===== config.mk =====
export PLATFORM = ihp-sg13g2
export DESIGN_NAME = wf68k30l_dr_writeback_ctrl
export DESIGN_NICKNAME = d
export VERILOG_FILES = /design/src/rtl/wf68k30l_dr_writeback_ctrl.sv
export SDC_FILE = /design/constraint.sdc
export NUM_CORES = 1
export LEC_CHECK = 0
export BUFFER_PORTS_ARGS = -buffer_cell sg13g2_buf_2
export CAP_MARGIN = 5
export CELL_PAD_IN_SITES_DETAIL_PLACEMENT = 0
export CELL_PAD_IN_SITES_GLOBAL_PLACEMENT = 1
export CORE_MARGIN = 20
export CORE_UTILIZATION = 35
export DETAILED_ROUTE_END_ITERATION = 16
export MAX_ROUTING_LAYER = Metal4
export PLACE_DENSITY_LB_ADDON = 0.1
export SLEW_MARGIN = 0
export SYNTH_ARGS = -nofsm -noshare
export SYNTH_HDL_FRONTEND = slang
export SYNTH_SLANG_ARGS = --single-unit

===== constraint.sdc =====
create_clock -name CLK -period 1 [get_ports CLK]
set_input_delay 0.2 -clock CLK [delete_from_list [all_inputs] [get_ports CLK]]
set_output_delay 0.2 -clock CLK [all_outputs]
set_load 0.1 [all_outputs]

===== src/rtl/wf68k30l_dr_writeback_ctrl.sv =====
// -----------------------------------------------------------------------------
// wf68k30l_dr_writeback_ctrl
//
// Writeback sequencer on the write side of the data register file.
//
// The block handles one outstanding writeback at a time:
//   1. It accepts an op from the control unit.
//   2. It marks the destination register(s) as in use in the register file.
//   3. It waits for the execution result.
//   4. It drives the write strobes for exactly one cycle.
//   5. It issues UNMARK for one cycle, then returns to IDLE.
//
// Ports
//   CLK, RESET_N        clock, asynchronous active-low reset
//   ISSUE_*             op handshake from the control unit
//                       (destination registers, pair flag, operand size)
//   RES_*               result handshake from the execution unit
//   FLUSH               abandon the outstanding op (exception)
//   DR_IN_USE           register-file hazard flag; blocks a new issue
//   DR_MARK_USED, DR_SEL_WR_1/2, USE_DPAIR
//                       mark request to the register file
//   DR_WR_1/2, DR_IN_1/2, OP_SIZE
//                       write port to the register file
//   UNMARK              clears the register-file marks
//   BUSY                sequencer is not in IDLE
//   WB_TIMEOUT          one-cycle pulse when an op is abandoned by timeout
//
// The operand size encoding is shared through wf68k30l_dr_wb_pkg.
// -----------------------------------------------------------------------------
package wf68k30l_dr_wb_pkg;
  typedef enum logic [1:0] {
    LONG = 2'b00,
    WORD = 2'b01,
    BYTE = 2'b10
  } op_size_t;
endpackage

module wf68k30l_dr_writeback_ctrl
  import wf68k30l_dr_wb_pkg::*;
#(
  // WAIT_RES cycles without a result before the op is abandoned (>= 2).
  parameter int unsigned TIMEOUT = 64
) (
  input  logic        CLK,
  input  logic        RESET_N,
  input  logic        ISSUE_VALID,
  output logic        ISSUE_READY,
  input  logic [2:0]  ISSUE_DST_1,
  input  logic [2:0]  ISSUE_DST_2,
  input  logic        ISSUE_PAIR,
  input  logic [1:0]  ISSUE_SIZE,
  input  logic        RES_VALID,
  output logic        RES_READY,
  input  logic [31:0] RES_DATA_1,
  input  logic [31:0] RES_DATA_2,
  input  logic        FLUSH,
  input  logic        DR_IN_USE,
  output logic        DR_MARK_USED,
  output logic [2:0]  DR_SEL_WR_1,
  output logic [2:0]  DR_SEL_WR_2,
  output logic        USE_DPAIR,
  output logic        DR_WR_1,
  output logic        DR_WR_2,
  output logic [31:0] DR_IN_1,
  output logic [31:0] DR_IN_2,
  output logic [1:0]  OP_SIZE,
  output logic        UNMARK,
  output logic        BUSY,
  output logic        WB_TIMEOUT
);

  localparam int unsigned CW = $clog2(TIMEOUT);
  localparam logic [CW-1:0] LAST_CNT = CW'(TIMEOUT - 1);

  typedef enum logic [1:0] {
    IDLE,
    WAIT_RES,
    WRITE,
    RELEASE
  } state_t;

  state_t          state;
  logic [2:0]      dst1_q;
  logic [2:0]      dst2_q;
  logic            pair_q;
  op_size_t        size_q;
  logic [31:0]     data1_q;
  logic [31:0]     data2_q;
  logic [CW-1:0]   cnt;

  logic accept;

  // ISSUE_READY is gated by RESET_N so that it reads 0 while reset is
  // asserted, not only after the first clock edge.
  assign ISSUE_READY = RESET_N && (state == IDLE) && !DR_IN_USE;
  assign accept      = ISSUE_VALID && ISSUE_READY;

  // The mark request is combinational. The register file latches the
  // select lines on the same edge that moves this block into WAIT_RES.
  assign DR_MARK_USED = accept;
  assign USE_DPAIR    = accept && ISSUE_PAIR;
  assign DR_SEL_WR_1  = accept ? ISSUE_DST_1 : dst1_q;
  assign DR_SEL_WR_2  = accept ? ISSUE_DST_2 : dst2_q;

  // FLUSH outranks a result. A timeout pulse is raised only when neither
  // a flush nor a result arrives in the final allowed WAIT_RES cycle.
  assign RES_READY  = (state == WAIT_RES);
  assign WB_TIMEOUT = RES_READY && !FLUSH && !RES_VALID && (cnt == LAST_CNT);

  // Write port outputs. The data registers only load on result capture,
  // so DR_IN_1/2 keep their last values outside WRITE.
  assign DR_WR_1 = (state == WRITE);
  assign DR_WR_2 = (state == WRITE) && pair_q;
  assign DR_IN_1 = data1_q;
  assign DR_IN_2 = data2_q;
  assign OP_SIZE = size_q;
  assign UNMARK  = (state == RELEASE);
  assign BUSY    = (state != IDLE);

  // NOTE: state and datapath registers use non-blocking assignments so
  // that every register samples values from before the clock edge.
  // NOTE: the datapath registers are reset along with the state because
  // they drive outputs directly, and every output must read zero in reset.
  always_ff @(posedge CLK or negedge RESET_N) begin
    if (!RESET_N) begin
      state   <= IDLE;
      dst1_q  <= '0;
      dst2_q  <= '0;
      pair_q  <= 1'b0;
      size_q  <= LONG;
      data1_q <= '0;
      data2_q <= '0;
      cnt     <= '0;
    end else begin
      case (state)
        IDLE: begin
          if (accept) begin
            dst1_q <= ISSUE_DST_1;
            dst2_q <= ISSUE_DST_2;
            pair_q <= ISSUE_PAIR;
            size_q <= op_size_t'(ISSUE_SIZE);
            cnt    <= '0;
            state  <= WAIT_RES;
          end
        end
        WAIT_RES: begin
          cnt <= cnt + CW'(1);
          if (FLUSH) begin
            state <= RELEASE;
          end else if (RES_VALID) begin
            data1_q <= RES_DATA_1;
            data2_q <= RES_DATA_2;
            state   <= WRITE;
          end else if (cnt == LAST_CNT) begin
            state <= RELEASE;
          end
        end
        // A write that has started always completes; FLUSH is ignored here.
        WRITE:   state <= RELEASE;
        RELEASE: state <= IDLE;
        default: state <= IDLE;
      endcase
    end
  end

endmodule


# ---- Yosys cells after proc, flatten, opt, wreduce, memory -nomap -nowiden
# Cells that the tools add are included.
dict set report totals {
  regBits 81
  word_cells 43
  out_inout_bits 81
  in_bits 79
}
dict set report op_classes {
  reduce_logical 18
  muxes 9
  n_addsub 1
  n_eq_ne 6
  n_bitwise 1
}
# operator count
set op_table {}
lappend op_table {{case mux 6 bit (2 select lines)} 1}
lappend op_table {{logical AND 1 bit} 8}
lappend op_table {{two-way mux 2 bit} 4}
lappend op_table {{case mux 2 bit (4 select lines)} 1}
lappend op_table {{adder 6 x 1 -> 6 bit (second input constant)} 1}
lappend op_table {{equality test 6 bit (second input constant)} 1}
lappend op_table {{two-way mux 3 bit} 2}
lappend op_table {{two-way mux 6 bit} 1}
lappend op_table {{AND reduction 2 bit} 3}
lappend op_table {{equality test 2 bit (second input constant)} 2}
lappend op_table {{inequality test 4 x 2 -> 1 bit (second input constant)} 1}
lappend op_table {{nonzero test 2 bit} 2}
lappend op_table {{logical NOT 1 bit} 3}
lappend op_table {{AND reduction 3 bit} 1}
lappend op_table {{equality test 2 x 1 -> 1 bit (second input constant)} 1}
lappend op_table {{logical NOT 2 bit} 1}
lappend op_table {{inequality test 2 bit (second input constant)} 1}
lappend op_table {{inverter 1 bit} 1}

# ---- Longest topological paths before layout
# Gate-level depths: netlist of the first run.
dict set report logic_depth {
  depth_word 6
  mapped_depth 5
  mapped_depth_nobuf 5
}

# ---- Worst setup path after synthesis of the first run
# No wires, ideal clock.
dict set report synth_path {
  kind {reg2out}
  from {register state[0]}
  to {output WB_TIMEOUT}
  setup_slack_ps -970
  path_buffers 0
  required_time_ps 800
  path_stages_with_launch 5
  t_arrival_ps 1770
  path_cell_list {dfrbpq_1 -> nand2b_1 -> inv_1 -> nand2_1 -> nor3_1}
}
dict set report synth_via {
  elab_chain_cells 4
}
# element line
set synth_rtl {}
lappend synth_rtl {{start: declaration} 82} ;# state_t state;
lappend synth_rtl {{start signal: assignment} 126} ;# state <= IDLE;
lappend synth_rtl {{start signal: assignment} 143} ;# state <= WAIT_RES;
lappend synth_rtl {{start signal: assignment} 149} ;# state <= RELEASE;
lappend synth_rtl {{equality test 2 x 1 -> 1 bit} 107} ;# assign RES_READY = (state == WAIT_RES);
lappend synth_rtl {{named net RES_READY} 53} ;# output logic RES_READY,
lappend synth_rtl {{logical AND 1 bit (3 in a row)} 108} ;# assign WB_TIMEOUT = RES_READY && !FLUSH && !RES_VALID && (cnt == LAST_CNT);
lappend synth_rtl {{end: declaration} 69} ;# output logic WB_TIMEOUT
# The timed path passes the listed nets, and every way through them passes these cells.

# ---- Worst setup path after layout of the first run
dict set report layout_path {
  from {register state[0]}
  to {output WB_TIMEOUT}
}
dict set report layout_via {
  elab_chain_cells 4
}
# element line
set layout_rtl {}
lappend layout_rtl {{equality test 2 x 1 -> 1 bit} 107}
lappend layout_rtl {{logical AND 1 bit (3 in a row)} 108}
# Every way passes these cells.

==> run_results.csv, run 1 <==
group,metric,value,unit
power,leakage,525,nW
place,place.gp.congestion,0.696,
floorplanning,nWellTaps,0,
critical_path,crit_end,"WB_TIMEOUT",
critical_path,arrival,1.16,ns
floorplanning,io_pins,160,
place,place_ws,-0.359,ns
grt,grt_pass1_vias,2702,
synthesis,synth-seq-cells,81,
timing,period_minus_slack,1.36,ns
power,power_density,2040,mW/mm2
power,max-vdd-ir-drop,0.0156,V
clocking,ctsHtreeMaxLevel,4,
critical_path,end_kind,"primary output",
layout,antenna_cells,0,
floorplanning,initial_core_util,0.368,
clocking,cts_tree,"done",
synthesis,synth_cells,213,
synthesis,syn_avg_cell_area,28.1,um2
critical_path,rr_startpoint,"state[0]",
critical_path,path_class,"register to primary output",
route,ant_nets,0,
clocking,ctsHoldBuffers,0,
timing,fanout_violations,1,
synthesis,yosysUniqueCellTypes,20,
timing,finClkSkew,0.00765,ns
synthesis,yosys_warnings,1,
floorplanning,die_w,171,um
timing,hold_violations,0,
clocking,clkSinkCount,81,
timing,tightestPinTransition,0.233,ns
synthesis,synthesis.area,0.00597,mm2
timing,relSlewSlack,0.907,
timing,slew_viol_final,0,
grt,grt_pass1_wl,20500,um
status,violations,"fanout limit, setup timing",
critical_path,cp.required,0.80,ns
status,outcome,"complete, but fails checks",
critical_path,reg2reg_to,"cnt[4]",
layout,multi_input_area,0.00185,mm2
layout,syn_to_final_growth,60.6,%
worst_hold_path,hp-class,"input port to register",
grt,grt_usage,0.0921,
place,dp_cells,409,
floorplanning,fp-row-count,33,
critical_path,reg2reg_depth,10,
route,viasPerCell,5.15,
layout,drive_gt1_frac,0.507,
grt,antenna_found_initial,0,
timing,timing.final.ws_setup,-0.365,ns
route,wl_per_cell,31.3,um
route,vias,2359,
grt,grt_max_degree,17,
clocking,clkSlewWorstSetupHoldPaths,0.03,ns
route,wl_metal3,6480,um
route,route.detailed.drc,0,
floorplanning,core_area,0.0162,mm2
place,dp_hpwl,11500,um
layout,fin_nets,524,
critical_path,start_kind,"register",
floorplanning,dieArea,0.0291,mm2
layout,final_common_cell,"buf_2",
route,drt_wl_total,14300,um
critical_path,rrSetupSlack,-0.11,ns
floorplanning,dieHeight,171,um
layout,final_cell_mix,"buf_2, dfrbpq_1, mux2_1, buf_4, buf_1",
route,wl_metal2,7820,um
synthesis,synth_fp_nets,292,
timing,fmax,733,MHz
run,cap_viol_max_count,0,
place,port_buffers,159,
grt,grt-ovfl-total,0,
clocking,root_buffer,"buf_4",
clocking,insertion_delay,0.34,ns
route,metal4_wirelength,43,um
critical_path,startpoint,"state[0]",
route,drtIter0Drc,67,
layout,stdcell_count,458,
clocking,cts_buffer_depth,2,
timing,rsz0062_at_grt,"true",
synthesis,yosysSeqAreaShare,0.664,
layout,final-seq-area,0.00397,mm2
timing,setup_violations,76,
worst_hold_path,hold_path_depth,2,
clocking,numCtsBuffers,17,
critical_path,crit_fanout,3,
route,dr.pass1.iters,4,
layout,fillers,785,
timing,fin_crit_sh,1.36,
[per-stage QoR]
step | hold slack (ns) | TNS (ns) | power [mW] | cell area (um2) | utilization
finish | 0.0496 | -7.85 | 19.5 | 9590 | 0.591
detailed placement | 0.295 | -8.47 | 16.1 | 8120 | 0.501
global route | -0.00628 | -12.55 | 20.2 | 9590 | 0.591
global placement | 0.285 | -5.42 | 16.1 | 8120 | 0.500
CTS | 0.0339 | -6.36 | 18.9 | 9060 | 0.559
floorplan | 0.271 | -1.12 | 13.7 | 6020 | -
[cells by family after synthesis]
| logic type | share of synthesized area |
|---|---|
| muxes | 0.237 |
| xor gates and xnor gates | 0.00729 |
| AOI/OAI and AO/OA | 0.0140 |
| DFF | 0.664 |
| and+or+nand+nor | 0.0422 |
| buffers and inverters | 0.0355 |
[critical path: stages, from the launching register on]
cell and delay [ns]:
dfrbpq_2 0.20, buf_1 0.08, nand2b_1 0.07, buf_2 0.10
inv_4 0.04, nand2_2 0.05, nor3_2 0.16, buf_16 0.13
[state kept, by name, indices dropped and copies added, names as in the netlist]
| register | count |
|---|---|
| DR_IN_1 | 32 |
| DR_IN_2 | 32 |
| cnt | 6 |
| dst1_q | 3 |
| dst2_q | 3 |
| OP_SIZE | 2 |
| state | 2 |
| pair_q | 1 |
[per-layer routing]
layer | track usage | vias to the layer above | part of all wire
Metal5 | - | - | 0
Metal4 | 0 | 0 | 0.0030
Metal3 | 0.107 | 7 | 0.45
Metal2 | 0.165 | 1064 | 0.55
Metal1 | - | 1288 | -
[repair_timing]
| action | 4_1_cts | 5_1_grt |
|---|---|---|
| endpoints found under the hold margin | 0 | 0 |
| resized for setup | 37 | 61 |
| setup buffers | 15 | 9 |
| pin swaps | 7 | 8 |
| endpoints found under the setup margin | 42 | 122 |
[report_power, final]
group | switching [mW] | total [mW] | internal (mW)
registers | 0.537 | 7.08 | 6.54
clock network | 0.903 | 2.15 | 1.25
logic | 6.63 | 10.3 | 3.66
[synthesized netlist by cell type, drive strengths merged]
library cell	count	area, um2
dfrbpq	81	3970
mux2	78	1420
buf	9	185
nor2	7	54.4
inv	5	27.2
nand2	5	36.3
nand3	4	36.3
o21ai	4	36.3
and2	3	27.2
nand2b	3	27.2
a21o	2	25.4
a22oi	2	21.7
nand4	2	21.8
nor2b	2	18.1
nor3	2	18.1
xor2	2	29.0
and3	1	12.7
xnor2	1	14.5
[cell type report]
class	instances	share of cell area
inverters	5	0.00492
repair buffers	222	0.339
multi-input cells	118	0.192
clock buffers	17	0.0409
clock inverters	15	0.00851
flip-flops and latches	81	0.414
[worst min-delay path by stage]
stage                    from     endpoint
2_1_floorplan          cnt[4]       cnt[4]
3_3_place_gp           cnt[4]       cnt[4]
3_5_place_dp           cnt[4]       cnt[4]
4_1_cts        RES_DATA_2[19]  DR_IN_2[19]
5_1_grt         RES_DATA_2[6]   DR_IN_2[6]
6_report        RES_DATA_2[8]   DR_IN_2[8]
No activity file was read; power rests on OpenSTA's default activity.
==> run 2: changes to the inputs <==
--- a/config.mk
+++ b/config.mk
@@ -6,7 +6,6 @@
 export NUM_CORES = 1
 export LEC_CHECK = 0
 export BUFFER_PORTS_ARGS = -buffer_cell sg13g2_buf_2
-export CAP_MARGIN = 5
 export CELL_PAD_IN_SITES_DETAIL_PLACEMENT = 0
 export CELL_PAD_IN_SITES_GLOBAL_PLACEMENT = 1
 export CORE_MARGIN = 20
@@ -14,6 +13,7 @@
 export DETAILED_ROUTE_END_ITERATION = 16
 export MAX_ROUTING_LAYER = Metal4
 export PLACE_DENSITY_LB_ADDON = 0.1
+export RECOVER_POWER = 25
 export SLEW_MARGIN = 0
 export SYNTH_ARGS = -nofsm -noshare
 export SYNTH_HDL_FRONTEND = slang
==> run_results.csv, run 2 (synthesis gave the netlist of run 1 again) <==
group,metric,value,unit
timing,hold_violations,0,
timing,slew_viol_final,0,
timing,setup_violations,76,
floorplanning,initial_core_util,0.368,
clocking,cts_buffer_depth,2,
power,power_density,2040,mW/mm2
timing,fanout_violations,1,
floorplanning,dieHeight,171,um
critical_path,start_kind,"register",
grt,grt-ovfl-total,0,
critical_path,crit_chain,"buf_1 -> nand2b_1 -> buf_2 -> inv_4 -> nand2_2 -> nor3_2 -> buf_16",
floorplanning,die_w,171,um
clocking,clkSlewWorstSetupHoldPaths,0.03,ns
clocking,clkSinkCount,81,
layout,final_util,0.590,
clocking,cts_tree,"done",
route,dr.pass1.iters,4,
clocking,ctsHoldBuffers,0,
grt,grt_usage,0.0921,
route,drtIter0Drc,69,
grt,antenna_found_initial,0,
timing,relSlewSlack,0.907,
route,wl_metal2,7860,um
route,metal4_wirelength,42,um
grt,grt_max_degree,17,
worst_hold_path,hp-class,"input port to register",
critical_path,crit_buf_inv,4,
floorplanning,io_pins,160,
layout,final_common_cell,"buf_2",
timing,fin_tns_setup,-7.61,ns
route,wl_per_cell,31.3,um
place,dp_hpwl,11500,um
floorplanning,core_area,0.0162,mm2
grt,grt_pass1_vias,2702,
critical_path,cp_top_family,"buffers and inverters",
power,leakage,524,nW
layout,drive_gt1_frac,0.493,
timing,fin_crit_sh,1.36,
grt,grt_pass1_wl,20500,um
layout,antenna_cells,0,
layout,final_cell_mix,"buf_2, dfrbpq_1, mux2_1, buf_1, buf_4",
timing,period_minus_slack,1.36,ns
route,vias,2352,
status,violations,"fanout limit, setup timing",
layout,fin_nets,524,
route,route.detailed.drc,0,
timing,timing.final.ws_setup,-0.360,ns
route,wl_metal3,6440,um
clocking,numCtsBuffers,17,
timing,fmax,735,MHz
place,port_buffers,159,
critical_path,arrival,1.16,ns
floorplanning,nWellTaps,0,
clocking,ctsHtreeMaxLevel,4,
timing,tightestPinTransition,0.233,ns
run,cap_viol_max_count,0,
place,place.gp.congestion,0.696,
status,outcome,"complete, but fails checks",
clocking,insertion_delay,0.34,ns
route,ant_nets,0,
power,max-vdd-ir-drop,0.0156,V
floorplanning,fp-row-count,33,
critical_path,cp_slowest_cell,"dfrbpq_2",
critical_path,end_kind,"primary output",
route,drt_wl_total,14300,um
floorplanning,dieArea,0.0291,mm2
timing,rsz0062_at_grt,"true",
critical_path,crit_fanout,3,
layout,syn_to_final_growth,60.3,%
critical_path,cp.required,0.80,ns
critical_path,path_class,"register to primary output",
timing,finClkSkew,0.00762,ns
route,viasPerCell,5.14,
clocking,root_buffer,"buf_4",
critical_path,cpPeakStageDelay,0.19,ns
[run 2: cell types whose count changed in the layout (fill, tap and decap cells not counted)]
cell   before  now
buf_2     122  117
buf_4      35   34
buf_1      30   36
[run 2: metrics by stage]
| stage | power, mW | area, um2 | cells | hold slack (ns) | setup WS [ns] |
|---|---|---|---|---|---|
| 2_1_floorplan | 13.7 | 6020 | 213 | 0.271 | -0.289 |
| 3_3_place_gp | 16.1 | 8120 | 408 | 0.285 | -0.104 |
| 3_5_place_dp | 16.1 | 8120 | 409 | 0.295 | -0.359 |
| 4_1_cts | 18.9 | 9060 | 456 | 0.0339 | -0.372 |
| 5_1_grt | 20.2 | 9580 | 458 | -0.00628 | -0.462 |
| 6_report | 19.5 | 9580 | 458 | 0.0496 | -0.360 |
[run 2: per-layer routing]
metal   share of wire  global-route usage
Metal2           0.55               0.165
Metal3           0.45               0.107
Metal4         0.0029                   0
Metal5              0                   -
[run 2: power by group]
group | internal [mW] | switching, mW
sequential | 6.54 | 0.537
clock | 1.25 | 0.903
combinational | 3.66 | 6.62
[run 2: what timing repair did]
action | in CTS | in global routing
gates resized for setup | 37 | 61
setup buffers | 15 | 9
pin swaps | 7 | 8
endpoints found under the hold margin | 0 | 0
setup endpoints to repair | 42 | 122
[run 2: final timing paths]
path | from | endpoint | cells after the start | slack, ns
hold reg to reg | cnt[4] | cnt[4] | 1 | 0.30
min in group asynchronous | RESET_N | state[0] | 3 | 0.41
max in group asynchronous | RESET_N | DR_IN_1[16] | 5 | 0.07
setup / recovery | state[1] | WB_TIMEOUT | 7 | -0.36
hold / removal | RES_DATA_2[8] | DR_IN_2[8] | 2 | 0.05
setup reg to reg | state[1] | cnt[4] | 10 | -0.11
[run 2: final cells by class]
cell class | instances | area, um2
fillers | 790 | 6650
flip-flops and latches | 81 | 3970
repair buffers | 222 | 3240
multi-input cells | 118 | 1850
clock buffers | 17 | 392
clock inverters | 15 | 81.6
inverters | 5 | 47.2
